$ cat config.mk
export PLATFORM = asap7
export DESIGN_NAME = spram_rr_ctrl
export DESIGN_NICKNAME = d
export VERILOG_FILES = /design/src/rtl/spram_rr_ctrl.sv
export SDC_FILE = /design/constraint.sdc
export NUM_CORES = 1
export LEC_CHECK = 0
export ABC_AREA = 1
export BUFFER_PORTS_ARGS = -buffer_cell BUFx2_ASAP7_75t_R
export CORE_MARGIN = 1.2
export CORE_UTILIZATION = 29
export CORNER = TC
export DETAILED_ROUTE_END_ITERATION = 7
export PLACE_DENSITY = 0.79
export SLEW_MARGIN = 0
export SYNTH_ARGS = -nofsm -noshare
export SYNTH_HDL_FRONTEND = slang
export SYNTH_SLANG_ARGS = --single-unit
$ cat constraint.sdc
# times in ps, capacitances in fF
create_clock -name clk -period 200 [get_ports clk]
set_clock_uncertainty 10 [all_clocks]
set_input_delay 40 -clock clk [delete_from_list [all_inputs] [get_ports clk]]
set_output_delay 40 -clock clk [all_outputs]
set_load 2 [all_outputs]
$ cat src/rtl/spram_rr_ctrl.sv
// spram_rr_ctrl: shares one single-port RAM between requesters A and B.
// Round-robin arbitration, one access per cycle, read data one cycle after
// the accepted read. Optionally zero-fills the RAM after reset.
//
// Handshake: a request from X transfers in any cycle where X_valid and
// X_ready are both high. X_ready is only ever high together with X_valid.
// A requester that sees X_ready low keeps its request (valid, wren, addr,
// data) stable until it is accepted. A read accepted in cycle t yields
// X_rvalid=1 in cycle t+1 only, with rdata carrying the result.
module spram_rr_ctrl #(
  parameter int AWIDTH         = 11,
  parameter int NUM_WORDS      = 2048,
  parameter int DWIDTH         = 60,
  parameter bit CLEAR_ON_RESET = 1'b1
) (
  input  logic              clk,
  input  logic              reset,
  input  logic              a_valid,
  output logic              a_ready,
  input  logic              a_wren,
  input  logic [AWIDTH-1:0] a_addr,
  input  logic [DWIDTH-1:0] a_data,
  output logic              a_rvalid,
  input  logic              b_valid,
  output logic              b_ready,
  input  logic              b_wren,
  input  logic [AWIDTH-1:0] b_addr,
  input  logic [DWIDTH-1:0] b_data,
  output logic              b_rvalid,
  output logic [DWIDTH-1:0] rdata,
  output logic [AWIDTH-1:0] mem_address,
  output logic              mem_wren,
  output logic [DWIDTH-1:0] mem_data,
  input  logic [DWIDTH-1:0] mem_out,
  output logic              init_done
);

  typedef enum logic {
    CLEAR = 1'b0,
    RUN   = 1'b1
  } state_t;

  localparam logic [AWIDTH-1:0] LAST_ADDR = AWIDTH'(NUM_WORDS - 1);

  state_t            state;
  state_t            state_next;
  logic [AWIDTH-1:0] clr_cnt;
  logic              ptr_b;       // 0: A has priority on contention, 1: B
  logic              gnt_a;
  logic              gnt_b;
  logic              a_rvalid_q;
  logic              b_rvalid_q;

  // State register; reset selects whether the sweep runs at all.
  always_ff @(posedge clk) begin
    if (reset) begin
      state <= CLEAR_ON_RESET ? CLEAR : RUN;
    end else begin
      state <= state_next;
    end
  end

  // Clear sweep address: restarts at 0 on every reset, steps once per CLEAR cycle.
  always_ff @(posedge clk) begin
    if (reset) begin
      clr_cnt <= '0;
    end else if (state == CLEAR) begin
      clr_cnt <= clr_cnt + 1'b1;
    end
  end

  // Priority pointer hands priority to the other side after each grant.
  always_ff @(posedge clk) begin
    if (reset) begin
      ptr_b <= 1'b0;
    end else if (gnt_a) begin
      ptr_b <= 1'b1;
    end else if (gnt_b) begin
      ptr_b <= 1'b0;
    end
  end

  // Read-response flags, one cycle behind the accepted read.
  always_ff @(posedge clk) begin
    if (reset) begin
      a_rvalid_q <= 1'b0;
      b_rvalid_q <= 1'b0;
    end else begin
      a_rvalid_q <= gnt_a & ~a_wren;
      b_rvalid_q <= gnt_b & ~b_wren;
    end
  end

  // Next state, arbitration and RAM pin drive; everything idles while reset is high.
  always_comb begin
    state_next  = state;
    gnt_a       = 1'b0;
    gnt_b       = 1'b0;
    mem_wren    = 1'b0;
    mem_address = '0;
    mem_data    = '0;
    if (!reset) begin
      case (state)
        CLEAR: begin
          mem_wren    = 1'b1;
          mem_address = clr_cnt;
          if (clr_cnt == LAST_ADDR) begin
            state_next = RUN;
          end
        end
        RUN: begin
          gnt_a = a_valid & (~b_valid | ~ptr_b);
          gnt_b = b_valid & (~a_valid | ptr_b);
          if (gnt_a) begin
            mem_address = a_addr;
            mem_wren    = a_wren;
            mem_data    = a_data;
          end else if (gnt_b) begin
            mem_address = b_addr;
            mem_wren    = b_wren;
            mem_data    = b_data;
          end
        end
        default: state_next = state;
      endcase
    end
  end

  assign a_ready   = gnt_a;
  assign b_ready   = gnt_b;
  assign a_rvalid  = a_rvalid_q & ~reset;
  assign b_rvalid  = b_rvalid_q & ~reset;
  assign rdata     = mem_out;
  assign init_done = (state == RUN) & ~reset;

endmodule

# After elaboration in Yosys (flattened, before gate mapping)
# Index checks and enable logic that the tools add are counted.
# word_totals
ff_bits	15
input_bits	208
output_inout_bits	137
word_cells	44
# op_classes
n_addsub	1
n_eq_ne	1
muxes	20
bitwise	16
n_reduce_logical	1
# ops
op	count
60-bit two-way mux	4
11-bit two-way mux	3
11-bit case mux with 2 select lines	1
11-bit by 1-bit adder with 11-bit output, second input constant	1
11-bit equality test, second input constant	1
1-bit two-way mux	11
1-bit AND	7
1-bit inverter	7
1-bit bitwise OR	2
1-bit case mux with 2 select lines	1
2-bit nonzero test	1

# Longest topological paths before layout
# Gate-level depths: netlist (run 1).
# depth
ltp_word	7
mapped_depth	6
depth_no_buf	6

# Worst setup path before layout (run 1)
# No wires, ideal clock.
# synth_timing
path_type	register to output
startpoint	register state
endpoint	output port mem_data[0]
arrival_time_ps	189.2
t_required_ps	150.0
path_slack_ps	-39.2
path_stages_with_launch	7
n_path_buf	2
path_cell_list	DFFHQNx1 BUFx6f NOR2x2 NAND2x2 INVx4 BUFx6f AO22x2
# synth_between
elab_chain_cells	2
# synth_rtl
element	line	source
from (decl)	45	state_t state;
from (signal assigned)	57	state <= CLEAR_ON_RESET ? CLEAR : RUN;
from (signal assigned)	59	state <= state_next;
60-bit two-way mux	103	case (state)
60-bit two-way mux	102	if (!reset) begin
to (decl)	33	output logic [DWIDTH-1:0] mem_data,
# Every way passes these cells.

# Worst setup path after layout (run 1)
# layout_timing
startpoint	register ptr_b
endpoint	output port mem_data[9]
# layout_between
elab_chain_cells	6
elab_cells_between_ends	9
cone_classes	mux: 4; bitwise: 5
# layout_rtl
element	line	source
from (decl)	48	logic ptr_b;
from (signal assigned)	75	ptr_b <= 1'b0;
from (signal assigned)	77	ptr_b <= 1'b1;
from (signal assigned)	79	ptr_b <= 1'b0;
1-bit bitwise OR or 1-bit inverter (tied branches)	113, 112	
1-bit AND or 1-bit bitwise OR (tied branches)	113, 112	
60-bit two-way mux or 1-bit AND (tied branches)	118, 112	
60-bit two-way mux (*)	114	if (gnt_a) begin
60-bit two-way mux (*)	103	
60-bit two-way mux (*)	102	
# Mark *: on every way between the ends. The rest lies on a longest branch, timed or not.

==> results by group, run 1 <==
Worst setup path
  – Crit start category: register
  – WS Path Type: register to primary output
  – CP max stage cell: DFFHQNx1
  – Crit-path max FO: 16
  – CP max stage delay: 58 ps
  – CP Cell Sequence: BUFx3 > AOI21x1 > AND2x4 > BUFx6f > AO22x2 > BUFx2
  – Data required, critical path: 150 ps
  – Worst EP arrival: 253 ps
  – Setup crit end kind: primary output

STA
  – Fin crit share: 151%
  – Hold_ws: 12.8 ps
  – Setup ws final: -103 ps
  – Fmax: 3310 MHz
  – Max Slew Vio Count: 0
  – Final Hold Viols: 0
  – RSZ-0062 raised after global routing: true
  – Setup-failing EPs final: 89
  – Clock period minus worst slack: 303 ps
  – Worst Tran Pin Value: 45.4 ps
  – Worst relative slew slack: 85.8%

Drt
  – Starting DRT DRC Count: 57
  – DR vias: 3417
  – Via-to-Cell Ratio: 6.46
  – Wirelength per Cell: 2.58 µm
  – DRT antenna net count: 0
  – DR DRC count: 0
  – Drt first pass iters: 3
  – Final wirelength: 1370 µm

Global routing
  – Pin count of the biggest net entering global routing: 19
  – First-pass GRT wire length: 1800 µm
  – GRT Total Usage: 9.13%
  – Number of global-route vias before repair: 3323
  – Gr ovfl total: 0

Synthesis
  – Syn Std Cell Area: 29.7 µm²
  – Adder-cell area share of the yosys netlist: 0%
  – Seq cells post-synth: 15
  – Synth warnings: 1
  – Mapped Cells: 248
  – Simple-gate share of the synthesized area: 15.2%
  – Yosys cell types: 31
  – Largest family of logic cells by synthesized area: compound AO/OA/AOI/OAI gates
  – XOR/XNOR share of the synthesized area: 0%
  – Compound-Gate Fraction of Synth Area: 45.9%
  – Mean Syn Cell Area: 0.120 µm²
  – Syn nets: 456
  – Fraction of the yosys area taken by sequential cells: 14.7%

Place
  – Placed cells: 506
  – GPL Wtd Cong: 0.593
  – Dpl cell area: 45.6 µm²
  – HPWL after detailed placement: 1120 µm
  – Port bufs: 224

Floorplan
  – DIE WIDTH: 12.5 µm
  – Die Y: 12.5 µm
  – Cell Rows: 36
  – Starting Density: 30.5%
  – Die Area: 157 µm²
  – Ports: 345
  – Core area: 97.6 µm²

Pwr
  – P_sw: 65.8 µW
  – Power Internal: 165 µW
  – Peak VDD IR: 2220 µV
  – Sw Ratio: 28.6%
  – Leakage: 0.0705 µW
  – Combinational Power Share: 38.8%
  – Seq pwr share: 39.6%
  – Part of the power in the clock network: 21.6%
  – Pwr dens: 4410 mW/mm²

Run status
  – Failing checks: setup timing
  – Status: complete, but fails checks

CTS
  – Root Buffer: BUFx2
  – Clock tree from TritonCTS: done
  – Inserted Clock Buffers: 3
  – CTS Sinks: 15
  – Worst-Skew Late Latency: 44 ps
  – Clock Tree Buf Depth: 2
  – H-tree levels: 1
  – Clock transition at the registers of the reported paths: 28 ps

Hold path
  – Hold WC Path Type: input pin to register

Final layout
  – Syn-to-layout area delta: 75.5%
  – Share of cells above drive strength 1: 80.1%
  – Post-route design area: 52.2 µm²
  – Layout Cells excl Fill: 529
  – # diodes: 0
  – Most common cell after layout, fill and taps aside: BUFx2
  – Nets: 666
  – Commonest cells after routing, fill and taps aside: BUFx2, AO22x2, BUFx6f, BUFx3, NOR2x1

Job
  – # Max-Cap Violations: 0
stage by stage:
step	worst slack (ps)	util [%]	setup TNS, ps	total power (µW)
after detailed placement	-56.6	46.7	-3877	179
after CTS	-100	51.2	-7164	229
after global routing	-111	53.5	-8487	238
after global placement	-55.5	46.7	-3786	178
after floorplan	-35.0	-	-2315	147
final	-103	53.5	-7618	230
cell families (layout without fill, tap and decap cells):
| family | count (synthesis) | count (layout) |
|---|---|---|
| compound gates | 98 | 98 |
| buf+inv | 93 | 302 |
| flops | 15 | 15 |
| simple gates | 42 | 42 |
critical path, delay by kind of cell (launching register included):
kind | cells | cell delay [ps]
compound gates | 2 | 45
buf+inv | 3 | 72
simple gates | 1 | 31
flops | 1 | 58
final timing paths:
| path | from | endpoint | slack [ps] | cells past startpoint |
|---|---|---|---|---|
| setup / recovery | ptr_b$_SDFFE_PP0P_ | mem_data[9] | -103 | 6 |
| hold / removal | a_wren | a_rvalid_q$_SDFF_PP0_ | 13 | 3 |
| setup reg to reg | state$_SDFF_PP0_ | clr_cnt[8]$_SDFFE_PP0N_ | -54 | 9 |
| hold reg to reg | clr_cnt[9]$_SDFFE_PP0N_ | clr_cnt[9]$_SDFFE_PP0N_ | 49 | 1 |
power by group through the flow:
| stage | clock [µW] | combinational (µW) | sequential, µW |
|---|---|---|---|
| CTS | 50.6 | 87.0 | 91.1 |
| global route | 53.5 | 93.0 | 91.2 |
| detailed placement | 0 | 83.7 | 95.0 |
| global placement | 0 | 82.7 | 94.9 |
| floorplan | 0 | 51.1 | 95.6 |
| finish | 49.9 | 89.3 | 91.1 |
cells in the mapped netlist:
master / number / area share, %
BUFx12f: 1 / 0.88
OAI21x1: 4 / 1.6
NAND3x2: 1 / 0.98
BUFx4f: 1 / 0.39
AND2x2: 1 / 0.29
AO32x1: 1 / 0.39
NOR2x2: 3 / 1.5
AO22x1: 1 / 0.44
AO21x1: 3 / 0.88
AND3x1: 6 / 1.8
AOI22x1: 12 / 5.9
BUFx3: 5 / 1.5
NAND2x1: 5 / 1.5
INVx2: 2 / 0.39
OA21x2: 3 / 1.0
INVx3: 1 / 0.25
NAND3x1: 1 / 0.54
NOR3x1: 3 / 1.6
BUFx6f: 7 / 3.4
DFFHQNx1: 15 / 15
AOI21x1: 5 / 2.0
OR3x1: 1 / 0.29
INVx4: 1 / 0.29
NAND2x2: 2 / 0.98
BUFx2: 62 / 15
INVx1: 13 / 1.9
OA211x2: 1 / 0.39
AND2x4: 1 / 0.49
NOR2x1: 18 / 5.3
OAI22x1: 9 / 4.4
AO22x2: 59 / 29
final cells by class:
type | count | area [µm²]
Clock buffer | 4 | 0.292
Fill cell | 473 | 45.4
Tap cell | 72 | 2.10
Timing Repair Buffer | 281 | 26.1
Multi-Input combinational cell | 140 | 18.4
Inverter | 17 | 0.991
Sequential cell | 15 | 4.37
layer usage:
layer	routed length, µm	vias to the layer above	track usage, %
M7	0	-	0
M6	28	4	2.28
M5	165	56	5.56
M4	193	181	4.07
M3	562	269	17.0
M2	417	1646	17.1
M1	-	1261	-
sequential cells by signal, indices dropped and copies added (netlist names):
signal      flops
clr_cnt        11
a_rvalid_q      1
state           1
b_rvalid_q      1
ptr_b           1
repair_timing:
item,CTS,global route
setup buffers,3,12
resized for setup,102,33
gates cloned,2,3
pin swaps,8,8
hold buffers,2,0
hold endpoints to repair,2,0
setup endpoints to repair,88,91
Note: power is estimated with default switching activity, not from simulation.
==> run 2: changes to the inputs <==
--- a/config.mk
+++ b/config.mk
@@ -11,7 +11,7 @@
 export CORE_UTILIZATION = 29
 export CORNER = TC
 export DETAILED_ROUTE_END_ITERATION = 7
-export PLACE_DENSITY = 0.79
+export PLACE_DENSITY = 0.84
 export SLEW_MARGIN = 0
 export SYNTH_ARGS = -nofsm -noshare
 export SYNTH_HDL_FRONTEND = slang
==> constraint.sdc (replaced) <==
# times in ps, capacitances in fF
create_clock -name clk -period 200 [get_ports clk]
set_clock_uncertainty 10 [all_clocks]
set_input_delay 10 -clock clk [delete_from_list [all_inputs] [get_ports clk]]
set_output_delay 10 -clock clk [all_outputs]
set_load 2 [all_outputs]
==> run 2 against run 1 <==
Compared with the run above:
- the flow still finishes with violations (setup timing)
- sequential share of layout area is 0.073 points higher
- utilization is 0.46 points lower
- via count is 0.61% lower
==> results by group, run 2 (synthesis gave the netlist of run 1 again) <==
STA
  – Total negative slack: -4637 ps (+2981 ps)
  – Fin crit share: 134% (-17 points)
  – Final Hold Viols: 0 (unchanged)
  – Fmax: 3730 MHz (+13%)
  – Worst relative slew slack: 85.4% (-0.38 points)
  – Clock period minus worst slack: 268 ps (-34.4 ps)
  – Setup ws final: -68.2 ps (+34.4 ps)
  – RSZ-0062 raised after global routing: true
  – Hold_ws: 4.70 ps (-8.11 ps)
  – Setup-failing EPs final: 79 (-11%)
  – Worst Tran Pin Value: 46.6 ps (+1.21 ps)
  – Max Slew Vio Count: 0 (unchanged)

Drt
  – DRT antenna net count: 0 (unchanged)
  – Starting DRT DRC Count: 53 (-7.0%)
  – Wirelength per Cell: 2.56 µm (-0.86%)
  – DR vias: 3396 (-0.61%)
  – Final wirelength: 1330 µm (-2.9%)
  – DR DRC count: 0 (unchanged)
  – Via-to-Cell Ratio: 6.56 (+1.5%)
  – Drt first pass iters: 3 (unchanged)

Final layout
  – Syn-to-layout area delta: 74.0%
  – Largest reg by FF count: clr_cnt
  – # diodes: 0 (unchanged)
  – Share of cells above drive strength 1: 79.1% (-0.94 points)
  – Largest register FFs: 11 (unchanged)
  – Commonest cells after routing, fill and taps aside: BUFx2, BUFx6f, AO22x2, BUFx3, NOR2x1
  – Post-route design area: 51.7 µm² (-0.87%)
  – Filler cells: 454 (-4.0%)
  – Nets: 655 (-1.7%)
  – Most common cell after layout, fill and taps aside: BUFx2

Global routing
  – Number of global-route vias before repair: 3305 (-0.54%)
  – First-pass GRT wire length: 1810 µm (+0.83%)
  – Pin count of the biggest net entering global routing: 26 (+7)
  – GRT Total Usage: 9.14% (+0.018 points)
  – Gr ovfl total: 0 (unchanged)

Pwr
  – P_sw: 64.1 µW (-2.6%)
  – Pwr dens: 4370 mW/mm² (-0.95%)
  – Leakage: 0.0709 µW (+0.53%)
  – Combinational Power Share: 38.1% (-0.7 points)
  – Part of the power in the clock network: 21.6% (about the same)
  – Power Internal: 162 µW (-1.5%)
  – Seq pwr share: 40.3% (+0.7 points)
  – Sw Ratio: 28.3% (-0.22 points)
  – Total power: 226 µW (-1.8%)
  – Peak VDD IR: 2160 µV (-3.0%)

Worst setup path
  – FF-to-FF Start: state$_SDFF_PP0_
  – Crit start category: register
  – Worst EP arrival: 248 ps (-4 ps)
  – WS Path Type: register to primary output
  – Worst R2R End: clr_cnt[9]$_SDFFE_PP0N_
  – Crit-path max FO: 12 (-4)
  – Data required, critical path: 180 ps (+30 ps)
  – Setup crit end kind: primary output
  – Worst reg-to-reg setup slack: -14 ps (+40 ps)
  – Reg2Reg Depth: 7 (-2)

CTS
  – Worst-Skew Late Latency: 43 ps (about the same)
  – Clock Tree Buf Depth: 2 (unchanged)
  – Clock transition at the registers of the reported paths: 27 ps (about the same)
  – CTS Sinks: 15 (unchanged)
  – Root Buffer: BUFx2
  – H-tree levels: 1 (unchanged)
  – Inserted Clock Buffers: 3 (unchanged)
  – Clock tree from TritonCTS: done

Place
  – HPWL after detailed placement: 1080 µm (-3.8%)
  – Pre-CTS setup slack: -19.3 ps (+37.3 ps)
  – Dpl cell area: 45.1 µm² (-1.2%)
  – GPL Wtd Cong: 0.588 (-0.89%)
  – Port bufs: 224 (unchanged)

Floorplan
  – Die Y: 12.5 µm (unchanged)
  – Die Area: 157 µm² (unchanged)
  – Cell Rows: 36 (unchanged)
  – Ports: 345 (unchanged)
  – Core area: 97.6 µm² (unchanged)
  – Starting Density: 30.5% (unchanged)
  – DIE WIDTH: 12.5 µm (unchanged)

Hold path
  – Hold WC Path Type: input pin to register
  – Min-Delay Startpoint: reset
  – Hold EP: clr_cnt[7]$_SDFFE_PP0N_
  – Hold Path Depth: 3 (unchanged)

Job
  – # Max-Cap Violations: 0 (unchanged)

Run status
  – Failing checks: setup timing
  – Status: complete, but fails checks
run 2: per-stage QoR:
step | std cells | utilization [%]
after floorplan | 248 | -
after global placement | 501 | 46.1
after detailed placement | 501 | 46.1
after CTS | 515 | 51.8
after global routing | 518 | 53.0
final | 518 | 53.0
run 2: how the worst max path moves through the flow:
stage	startpoint	endpoint	slack, ps	cells past startpoint
after global routing	state$_SDFF_PP0_	mem_data[29]	-77	6
after detailed placement	ptr_b$_SDFFE_PP0P_	mem_data[20]	-19	6
final	state$_SDFF_PP0_	mem_data[29]	-68	6
after floorplan	clr_cnt[0]$_SDFFE_PP0N_	clr_cnt[8]$_SDFFE_PP0N_	-23	6
after global placement	state$_SDFF_PP0_	mem_data[1]	-17	6
after CTS	ptr_b$_SDFFE_PP0P_	mem_data[20]	-65	6
run 2: timing repair:
item	4_1_cts	5_1_grt
setup buffers	4	2
hold endpoints to repair	2	0
hold buffers	6	0
resized for setup	133	24
pin swaps	12	5
endpoints found under the setup margin	81	87
gates cloned	0	3
run 2: worst max-delay path, stage by stage, from the launching register on:
cell,delay [ps]
DFFHQNx1,65
NOR2x2,23
NAND2x2,21
INVx4,19
BUFx6f,27
AO22x2,29
BUFx6f,18
run 2: per-layer routing:
| layer | wire [µm] | global-route usage (%) | vias to the layer above | share of wire [%] |
|---|---|---|---|---|
| M1 | - | - | 1239 | - |
| M2 | 410 | 18.0 | 1618 | 31 |
| M3 | 535 | 17.2 | 323 | 40 |
| M4 | 232 | 4.95 | 140 | 17 |
| M5 | 121 | 3.45 | 72 | 9.1 |
| M6 | 27 | 2.28 | 4 | 2.0 |
| M7 | 0 | 0 | - | 0 |
run 2: area by class of cell:
| class | count | area (µm²) | area share [%] |
|---|---|---|---|
| Timing Repair Buffer | 270 | 25.7 | 49.8 |
| Tap cell | 72 | 2.10 | 4.06 |
| Inverter | 17 | 0.889 | 1.72 |
| Sequential cell | 15 | 4.37 | 8.45 |
| Multi-Input combinational cell | 140 | 18.3 | 35.4 |
| Clock buffer | 4 | 0.292 | 0.564 |
run 2: power by group through the flow:
stage,Sequential [µW],Combinational (µW),Clock (µW)
detailed placement,94.9,81.4,0
CTS,91.1,84.6,49.0
global route,91.1,89.5,52.0
global placement,94.9,80.4,0
floorplan,95.6,50.8,0
finish,91.1,86.2,48.9
==> run 3: changes to the inputs <==
--- a/config.mk
+++ b/config.mk
@@ -6,7 +6,7 @@
 export NUM_CORES = 1
 export LEC_CHECK = 0
 export ABC_AREA = 1
-export BUFFER_PORTS_ARGS = -buffer_cell BUFx2_ASAP7_75t_R
+export BUFFER_PORTS_ARGS = -buffer_cell BUFx4_ASAP7_75t_R
 export CORE_MARGIN = 1.2
 export CORE_UTILIZATION = 29
 export CORNER = TC
==> run 3 against run 2 <==
Compared with the run above:
- critical path depth unchanged
- hold slack improved by 1.6 ps
- largest power group is now combinational logic
- critical endpoint is now mem_data[1]
- the run still ends with setup timing unresolved
- sequential cell count unchanged
- die area unchanged
==> results by group, run 3 (synthesis gave the netlist of run 1 again) <==
Run status
  – Status: complete, but fails checks
  – Failing checks: setup timing

Final layout
  – Largest register FFs: 11 (unchanged)
  – # diodes: 0 (unchanged)
  – Share of cells above drive strength 1: 79.8% (+0.67 points)
  – Largest reg by FF count: clr_cnt
  – Multi-input gate area: 18.4 µm² (about the same)
  – Filler cells: 452 (-0.44%)
  – Most common cell after layout, fill and taps aside: BUFx4
  – Final core occ: 58.1% (+5.1 points)
  – Nets: 660 (+0.76%)
  – Commonest cells after routing, fill and taps aside: BUFx4, AO22x2, BUFx6f, BUFx3, NOR2x1
  – FF/Latch Area: 4.37 µm² (unchanged)
  – Syn-to-layout area delta: 90.7%

STA
  – Fmax: 3650 MHz (-2.2%)
  – Final Hold Viols: 0 (unchanged)
  – Worst Tran Pin Value: 46.9 ps (+0.303 ps)
  – RSZ-0062 raised after global routing: true
  – Setup-failing EPs final: 83 (+5.1%)
  – Fin crit share: 137% (+3.0 points)
  – Setup ws final: -74.2 ps (-6.04 ps)
  – Max Slew Vio Count: 0 (unchanged)
  – Clock period minus worst slack: 274 ps (+6.04 ps)
  – Worst relative slew slack: 85.3% (-0.095 points)

Worst setup path
  – WS Path Type: register to primary output
  – Crit start category: register
  – Setup crit end kind: primary output
  – Data required, critical path: 180 ps (about the same)
  – Worst EP arrival: 254 ps (+6 ps)
  – Crit-path max FO: 18 (+6)

Floorplan
  – Ports: 345 (unchanged)
  – Cell Rows: 36 (unchanged)
  – Die Y: 12.5 µm (unchanged)
  – Core area: 97.6 µm² (unchanged)
  – Starting Density: 30.5% (unchanged)
  – DIE WIDTH: 12.5 µm (unchanged)
  – Die Area: 157 µm² (unchanged)

Drt
  – Drt first pass iters: 2 (-1)
  – DR vias: 3369 (-0.80%)
  – Via-to-Cell Ratio: 6.44 (-1.7%)
  – Starting DRT DRC Count: 60 (+13%)
  – DR DRC count: 0 (unchanged)
  – Final wirelength: 1320 µm (-0.30%)
  – Wirelength per Cell: 2.53 µm (-1.3%)
  – DRT antenna net count: 0 (unchanged)

Hold path
  – Hold WC Path Type: input pin to register

Pwr
  – Peak VDD IR: 1880 µV (-13%)
  – Pwr dens: 4840 mW/mm² (+11%)
  – Leakage: 0.0788 µW (+11%)

CTS
  – Clock transition at the registers of the reported paths: 29 ps (+2 ps)
  – Root Buffer: BUFx2
  – H-tree levels: 1 (unchanged)
  – Worst-Skew Late Latency: 45 ps (+2 ps)
  – Clock Tree Buf Depth: 2 (unchanged)
  – CTS Sinks: 15 (unchanged)
  – Clock tree from TritonCTS: done
  – Inserted Clock Buffers: 3 (unchanged)

Global routing
  – GRT Max-Usage Layer: M2
  – Gr ovfl total: 0 (unchanged)
  – M2 usage: 18.9% (+0.91 points)
  – GRT Total Usage: 9.23% (+0.082 points)
  – First-pass GRT wire length: 1810 µm (-0.17%)
  – M4 usage: 5.34% (+0.39 points)
  – M3 usage: 16.3% (-0.91 points)
  – Number of global-route vias before repair: 3263 (-1.3%)
  – Pin count of the biggest net entering global routing: 28 (+7.7%)

Place
  – Pre-CTS setup slack: -23.0 ps (-3.75 ps)
  – HPWL after detailed placement: 1090 µm (+1.2%)
  – Port bufs: 224 (unchanged)
  – GPL Wtd Cong: 0.541 (-7.9%)

Job
  – # Max-Cap Violations: 0 (unchanged)
run 3: cell count changes in the layout (fill, tap and decap cells not counted), moves of 4 or more:
cell / before / now
BUFx6f: 60 / 56
BUFx3: 48 / 32
BUFx4: 0 / 163
BUFx4f: 1 / 14
BUFx2: 160 / 9
run 3: repair_timing:
| action | in CTS | in global routing |
|---|---|---|
| setup endpoints to repair | 87 | 87 |
| cloned | 0 | 3 |
| pin swaps | 11 | 14 |
| hold buffers | 5 | 1 |
| setup buffers | 3 | 6 |
| resized for setup | 107 | 25 |
| hold endpoints to repair | 2 | 1 |
run 3: routing by layer:
| layer | vias to the layer above | routed length (µm) |
|---|---|---|
| M1 | 1249 | - |
| M4 | 144 | 231 |
| M5 | 74 | 121 |
| M3 | 298 | 510 |
| M6 | 4 | 27 |
| M7 | - | 0 |
| M2 | 1600 | 430 |
run 3: layout make-up:
class / count / area share [%]
Sequential cell: 15 / 7.71
Timing Repair Buffer: 274 / 53.7
Inverter: 17 / 1.64
Tap cell: 72 / 3.70
Timing Repair inverter: 1 / 0.154
Clock buffer: 4 / 0.745
Multi-Input combinational cell: 140 / 32.4
run 3: final timing paths:
| path | from | endpoint | slack, ps | depth (start not counted) |
|---|---|---|---|---|
| worst min register to register | clr_cnt[10]$_SDFFE_PP0N_ | clr_cnt[10]$_SDFFE_PP0N_ | 61 | 3 |
| worst max-delay path | state$_SDFF_PP0_ | mem_data[1] | -74 | 6 |
| worst min-delay path | reset | clr_cnt[7]$_SDFFE_PP0N_ | 6 | 3 |
| worst max register to register | state$_SDFF_PP0_ | clr_cnt[8]$_SDFFE_PP0N_ | -11 | 6 |
run 3: stage by stage:
stage / hold slack [ps] / std cells / setup TNS [ps] / power, µW / instance area, µm²
after floorplan: -2.61 / 248 / -557 / 146 / 29.7
after global placement: 10.0 / 503 / -1276 / 205 / 51.8
after detailed placement: 10.0 / 503 / -1472 / 206 / 51.8
after CTS: 0.255 / 515 / -4878 / 271 / 55.5
after global routing: 6.92 / 523 / -5832 / 282 / 56.7
final: 6.29 / 523 / -5028 / 275 / 56.7
run 3: worst max-delay path, stage by stage (launching register included):
cell	delay, ps
DFFHQNx1	66
NOR2x2	23
NAND2x2	21
INVx4	13
BUFx6f	24
AO22x2	30
BUFx4	27
run 3: power by group:
group	switching (µW)	internal, µW
clock network	29.5	36.3
logic	34.1	83.6
registers	1.59	89.6
